**src/rtl/tile_sequencer_if.sv**
```systemverilog
// Handshake bundle between the solver top level, the tile array and tile_sequencer.
// The slave modport is the sequencer's view; master is the driving side.
interface tile_sequencer_if #(
    parameter int NUM_TILES = 81,
    parameter int STEP_W    = 16,
    parameter int IDX_W     = $clog2(NUM_TILES)
);
    logic                 start;
    logic                 abort;
    logic [NUM_TILES-1:0] passfwd;
    logic [NUM_TILES-1:0] passbak;
    logic [NUM_TILES-1:0] myturn;
    logic [NUM_TILES-1:0] tile_clear;
    logic [IDX_W-1:0]     cursor;
    logic                 busy;
    logic                 done;
    logic                 failed;
    logic [STEP_W-1:0]    steps;

    modport slave (
        input  start, abort, passfwd, passbak,
        output myturn, tile_clear, cursor, busy, done, failed, steps
    );

    modport master (
        output start, abort, passfwd, passbak,
        input  myturn, tile_clear, cursor, busy, done, failed, steps
    );
endinterface

```
**src/rtl/tile_sequencer.sv**
```systemverilog
// Passes a single turn token along the tile array in row-major order, backtracking
// on exhaustion and re-initialising each tile that control retreats past.
module tile_sequencer #(
    parameter int NUM_TILES = 81,
    parameter int STEP_W    = 16,
    parameter int IDX_W     = $clog2(NUM_TILES)
) (
    input  logic              clock,
    input  logic              reset,
    tile_sequencer_if.slave   bus
);
    typedef enum logic [2:0] {
        S_IDLE,
        S_CLEAR,
        S_GRANT,
        S_WAIT,
        S_RETREAT,
        S_DONE,
        S_FAILED
    } state_t;

    state_t            state_q, state_d;
    logic [IDX_W-1:0]  cursor_q, cursor_d;
    logic [STEP_W-1:0] steps_q, steps_d;

    always_ff @(posedge clock) begin
        if (reset) begin
            state_q  <= S_IDLE;
            cursor_q <= '0;
            steps_q  <= '0;
        end else begin
            state_q  <= state_d;
            cursor_q <= cursor_d;
            steps_q  <= steps_d;
        end
    end

    // Abort overrides everything; done/failed clear implicitly by leaving their states.
    always_comb begin
        state_d  = state_q;
        cursor_d = cursor_q;
        steps_d  = steps_q;
        if (bus.abort && state_q != S_IDLE) begin
            state_d  = S_IDLE;
            cursor_d = '0;
            steps_d  = '0;
        end else begin
            unique case (state_q)
                S_IDLE, S_DONE, S_FAILED: begin
                    if (bus.start) state_d = S_CLEAR;
                end
                S_CLEAR: begin
                    cursor_d = '0;
                    steps_d  = '0;
                    state_d  = S_GRANT;
                end
                S_GRANT: begin
                    if (steps_q != '1) steps_d = steps_q + STEP_W'(1);
                    state_d = S_WAIT;
                end
                S_WAIT: begin
                    if (bus.passbak[cursor_q]) begin
                        state_d = (cursor_q == '0) ? S_FAILED : S_RETREAT;
                    end else if (bus.passfwd[cursor_q]) begin
                        if (cursor_q == IDX_W'(NUM_TILES - 1)) begin
                            state_d = S_DONE;
                        end else begin
                            cursor_d = cursor_q + IDX_W'(1);
                            state_d  = S_GRANT;
                        end
                    end
                end
                S_RETREAT: begin
                    cursor_d = cursor_q - IDX_W'(1);
                    state_d  = S_GRANT;
                end
                default: state_d = S_IDLE;
            endcase
        end
    end

    // Outputs decode registered state only, so no input reaches an output combinationally.
    always_comb begin
        bus.myturn     = '0;
        bus.tile_clear = '0;
        if (state_q == S_GRANT)   bus.myturn[cursor_q]     = 1'b1;
        if (state_q == S_RETREAT) bus.tile_clear[cursor_q] = 1'b1;
        if (state_q == S_CLEAR)   bus.tile_clear           = '1;
    end

    assign bus.cursor = cursor_q;
    assign bus.steps  = steps_q;
    assign bus.busy   = (state_q == S_CLEAR) || (state_q == S_GRANT) ||
                        (state_q == S_WAIT)  || (state_q == S_RETREAT);
    assign bus.done   = (state_q == S_DONE);
    assign bus.failed = (state_q == S_FAILED);
endmodule

```
**src/flat_wrapper.sv**
```systemverilog
// flat-port wrapper written by rule: the top's interface ports become plain ports
module tile_sequencer_flat 
#(
    parameter int NUM_TILES = 81,
    parameter int STEP_W    = 16,
    parameter int IDX_W     = $clog2(NUM_TILES)
)
  (clock, reset, bus_start, bus_abort, bus_passfwd, bus_passbak, bus_myturn, bus_tile_clear, bus_cursor, bus_busy, bus_done, bus_failed, bus_steps);
  tile_sequencer_if #(.NUM_TILES(NUM_TILES), .STEP_W(STEP_W), .IDX_W(IDX_W)) bus_i ();
  input  logic clock;
  input  logic reset;
  input wire logic [$bits(bus_i.start)-1:0] bus_start;
  input wire logic [$bits(bus_i.abort)-1:0] bus_abort;
  input wire logic [$bits(bus_i.passfwd)-1:0] bus_passfwd;
  input wire logic [$bits(bus_i.passbak)-1:0] bus_passbak;
  output wire logic [$bits(bus_i.myturn)-1:0] bus_myturn;
  output wire logic [$bits(bus_i.tile_clear)-1:0] bus_tile_clear;
  output wire logic [$bits(bus_i.cursor)-1:0] bus_cursor;
  output wire logic [$bits(bus_i.busy)-1:0] bus_busy;
  output wire logic [$bits(bus_i.done)-1:0] bus_done;
  output wire logic [$bits(bus_i.failed)-1:0] bus_failed;
  output wire logic [$bits(bus_i.steps)-1:0] bus_steps;
  assign bus_i.start = bus_start;
  assign bus_i.abort = bus_abort;
  assign bus_i.passfwd = bus_passfwd;
  assign bus_i.passbak = bus_passbak;
  assign bus_myturn = bus_i.myturn;
  assign bus_tile_clear = bus_i.tile_clear;
  assign bus_cursor = bus_i.cursor;
  assign bus_busy = bus_i.busy;
  assign bus_done = bus_i.done;
  assign bus_failed = bus_i.failed;
  assign bus_steps = bus_i.steps;
  tile_sequencer #(.NUM_TILES(NUM_TILES), .STEP_W(STEP_W), .IDX_W(IDX_W)) u_core (.clock(clock), .reset(reset), .bus(bus_i));
endmodule
```
**config.mk**
```make
export PLATFORM = asap7
export DESIGN_NAME = tile_sequencer_flat
export DESIGN_NICKNAME = d
export VERILOG_FILES = /design/src/rtl/tile_sequencer_if.sv /design/src/rtl/tile_sequencer.sv /design/src/flat_wrapper.sv
export SDC_FILE = /design/constraint.sdc
export NUM_CORES = 1
export LEC_CHECK = 0
export ABC_AREA = 1
export BUFFER_PORTS_ARGS = -buffer_cell BUFx2_ASAP7_75t_R
export CORE_MARGIN = 1
export CORE_UTILIZATION = 35
export CORNER = TC
export CTS_CLUSTER_DIAMETER = 10
export DETAILED_ROUTE_END_ITERATION = 16
export HOLD_SLACK_MARGIN = 2.0
export SLEW_MARGIN = 20
export SYNTH_ARGS = -nofsm -noshare
export SYNTH_HDL_FRONTEND = slang
export SYNTH_SLANG_ARGS = --single-unit
```
**constraint.sdc**
```tcl
# times in ps, capacitances in fF
create_clock -name clock -period 330 [get_ports clock]
set_input_delay 33 -clock clock [delete_from_list [all_inputs] [get_ports clock]]
set_output_delay 33 -clock clock [all_outputs]
set_load 2 [all_outputs]
```
==> key figures <==
Status
  • Status: finished, violations left
  • Failing checks: negative setup slack

STA
  • Hold Fails Final Rpt: 0
  • Achievable Freq: 2740 MHz
  • Worst-Margin Slew: 80.7 ps
  • Final period util: 111%
  • # setup viols final: 171
  • Clock skew: 4.01 ps
  • Worst Setup Slack, final: -34.8 ps
  • Relative slew margins: 74.8%
  • Max Slew Vio Count: 0
  • RSZ-0062 raised after global routing: yes
  • Post-Route Setup TNS: -2769 ps
  • Minimum clock period: 365 ps

Clocking
  • Clk sinks: 26
  • Clk pin slew, worst setup/hold paths: 32 ps
  • Root buffer cell: BUFx4
  • Clock Path Buffers: 2
  • H-tree depth: 1
  • TritonCTS Buffers: 3
  • Clk Latency, worst-skew pair: 56 ps
  • TritonCTS clock tree: done

Power and ir drop
  • Pwr Density: 7910 nW/um^2
  • Seq pwr share: 8.8%
  • NetSw: 582 uW
  • Pint: 652 uW
  • Max IR drop VDD: 3500 uV
  • Clk pwr share: 4.1%
  • Switching share of power: 47.2%
  • Combinational group share of total power: 87.1%
  • Pleak: 208 nW
  • Overall power: 1.23 mW

Setup path
  • CP max stage cell: DFFHQNx3
  • Arr. time, crit path: 411 ps
  • Crit path max fanout: 7
  • Setup Crit Path Kind: flip-flop to flip-flop
  • Worst setup SP type: flip-flop
  • Worst path max stage delay: 81 ps
  • Worst Setup End Kind: flip-flop
  • Crit-path cells: BUFx6f > BUFx12f > BUFx4f > BUFx3 > NAND2x1 > AO21x1 > AOI21x1 > OAI21x1 > NAND2x1 > OAI21x1 > AOI21x1 > INVx3 > OAI21x1 > AOI21x1
  • Worst Path Required: 376 ps

Detailed routing
  • DR DRC count: 0
  • Detailed router's first-iteration violation count: 217
  • M2 Wirelength: 1340 um
  • Vias: 10,600
  • DR pass1 iterations: 4
  • Drt total wl: 3710 um
  • M4 routed WL: 474 um
  • Antenna Nets Post-Route: 0
  • DR WL/cell: 2.28 um
  • Routed vias/inst: 6.54
  • Routed wl M3: 1800 um

Global routing
  • Largest net degree at the start of global routing: 81
  • Number of global-route vias before repair: 9,706
  • First-pass GRT wire length: 5280 um
  • GR Util All Layers: 11.5%
  • Gr ovfl total: 0

Layout
  • Final Util: 55.2%
  • Fill count: 1,566
  • Sequential cell area: 7.64 um^2
  • Layout Area Growth over Synthesis: 55.1%
  • Antenna cell count: 0
  • Area of the multi-input gates: 84.5 um^2
  • Ratio of cells with drive above 1 in the final layout: 54.7%
  • Layout Nets: 1,670
  • Design area: 156 um^2

Floorplan
  • Io pins: 354
  • Rows: 62
  • Initial Util: 35.6%
  • Die area: 360 um^2
  • Die H: 19.0 um
  • Core area: 283 um^2
  • Die width: 19.0 um

Placed design
  • DP HPWL: 2660 um
  • Setup WS pre-CTS: -40.7 ps
  • IO Port Bufs: 353
  • GPL Wtd Cong: 0.571
  • Placed cell areas: 133 um^2

Yosys
  • Synth Net Count: 1,187
  • Avg Inst Size Synth: 0.0987 um^2
  • Yosys reg bits: 26
  • Synthesized instance count: 1,020
  • Synthesized cell area: 101 um^2
  • Share of the yosys chip area belonging to registers: 7.53%
  • Post-synthesis cell type count: 37
  • Synth Warn #: 1

Flow run
  • Max-cap violation count: 0

Min path
  • Hold Crit Class: input pin to flip-flop
critical path, delay by kind of cell (launching register included):
kind	cells	cell delay (ps)
AOI/OAI and AO/OA	7	123
buffers and inverters	5	118
DFF	1	81
and+or+nand+nor	2	23
synth_stat cells, drive strengths merged:
cell | count | area [um^2]
AO21 | 103 | 9.01
AOI22 | 4 | 0.583
BUF | 93 | 9.65
AND4 | 1 | 0.102
NOR2 | 106 | 9.97
INV | 101 | 4.69
OAI21 | 85 | 9.91
XNOR2 | 1 | 0.160
OR4 | 2 | 0.204
OR5 | 1 | 0.117
AND2 | 154 | 13.5
FA | 1 | 0.204
NAND2 | 121 | 10.9
AOI211 | 1 | 0.175
OA21 | 10 | 1.02
DFFHQN | 26 | 7.58
NOR3 | 5 | 0.802
OAI22 | 3 | 0.437
OR3 | 4 | 0.350
XOR2 | 11 | 1.76
OR2 | 7 | 0.612
NAND3 | 16 | 2.57
AND3 | 95 | 8.33
AOI21 | 69 | 8.05
power by group through the flow:
| stage | combinational, mW | sequential (mW) | clock, mW |
|---|---|---|---|
| after floorplan | 0.653 | 0.116 | 0 |
| after global placement | 0.913 | 0.115 | 0 |
| after detailed placement | 0.914 | 0.115 | 0 |
| after CTS | 0.991 | 0.109 | 0.0498 |
| after global routing | 1.11 | 0.109 | 0.0518 |
| final | 1.08 | 0.109 | 0.0505 |
area by class of cell:
| cell class | count | share of cell area [%] |
|---|---|---|
| Multi-Input combinational cell | 806 | 54.1 |
| Timing Repair Buffer | 564 | 35.2 |
| Sequential cell | 26 | 4.89 |
| Inverter | 101 | 3.17 |
| Tap cell | 124 | 2.31 |
| Clock buffer | 4 | 0.243 |
| Timing Repair inverter | 1 | 0.0560 |
routing by layer:
layer,part of all wire (%),up-vias,track usage [%]
M1,-,4245,-
M2,36,5491,24.9
M3,48,766,23.3
M4,13,126,5.63
M5,2.7,0,1.65
M6,0,0,0
M7,0,-,0
logic make-up after synthesis:
logic type	synth area share (%)
AND/OR/NAND/NOR	47.1
AO/OA/AOI/OAI	29.0
buffers and inverters	14.2
flip-flops	7.53
XOR/XNOR	1.91
adder cells (fa/ha/maj)	0.203
path summary, 6_finish.rpt:
path	start	slack (ps)	endpoint	cells past startpoint
worst max-delay path	u_core.bus.cursor[0]	-35	u_core.bus.cursor[6]	14
worst min-delay path	reset	22	u_core.state_q[1]	5
worst max register to register	u_core.bus.cursor[0]	-35	u_core.bus.cursor[6]	14
worst min register to register	u_core.bus.steps[3]	67	u_core.bus.steps[3]	2
placed cells by master (no fill, tap or decap), types with 4 or more instances in the layout:
cell type	netlist	layout
NOR2x2	12	30
AND3x1	94	92
BUFx12f	9	23
AOI22x1	4	4
OR3x1	4	4
INVx3	3	4
AND2x2	153	105
BUFx2	60	239
AO21x1	103	103
NAND2x2	5	15
INVx2	6	6
OA21x2	10	10
NOR2x1	94	78
NAND3x1	16	16
BUFx3	6	221
AND2x6	0	7
BUFx4	2	4
NAND2x1	116	106
INVx1	90	87
OR2x2	7	7
AND2x4	1	46
NOR3x1	5	5
XOR2x2	11	11
BUFx6f	11	69
DFFHQNx1	26	23
AOI21x1	69	69
OAI21x1	85	85
BUFx4f	5	8
sequential cells by signal, summed over array words and instances, names as in the netlist:
register / count
u_core.bus.cursor: 7
u_core.bus.steps: 16
u_core.state_q: 3
what timing repair did:
item,4_1_cts,5_1_grt
gates cloned,18,16
hold endpoints to repair,0,0
endpoints found under the setup margin,172,176
resized for setup,159,200
setup buffers,43,30
hold buffers,0,0
pin swaps,31,48
per-stage QoR:
step,instances,hold slack (ps)
global placement,1518,65.9
floorplan,1020,64.6
detailed placement,1518,67.6
finish,1626,22.0
CTS,1583,23.0
global route,1626,23.3
No activity file was read; power rests on OpenSTA's default activity.
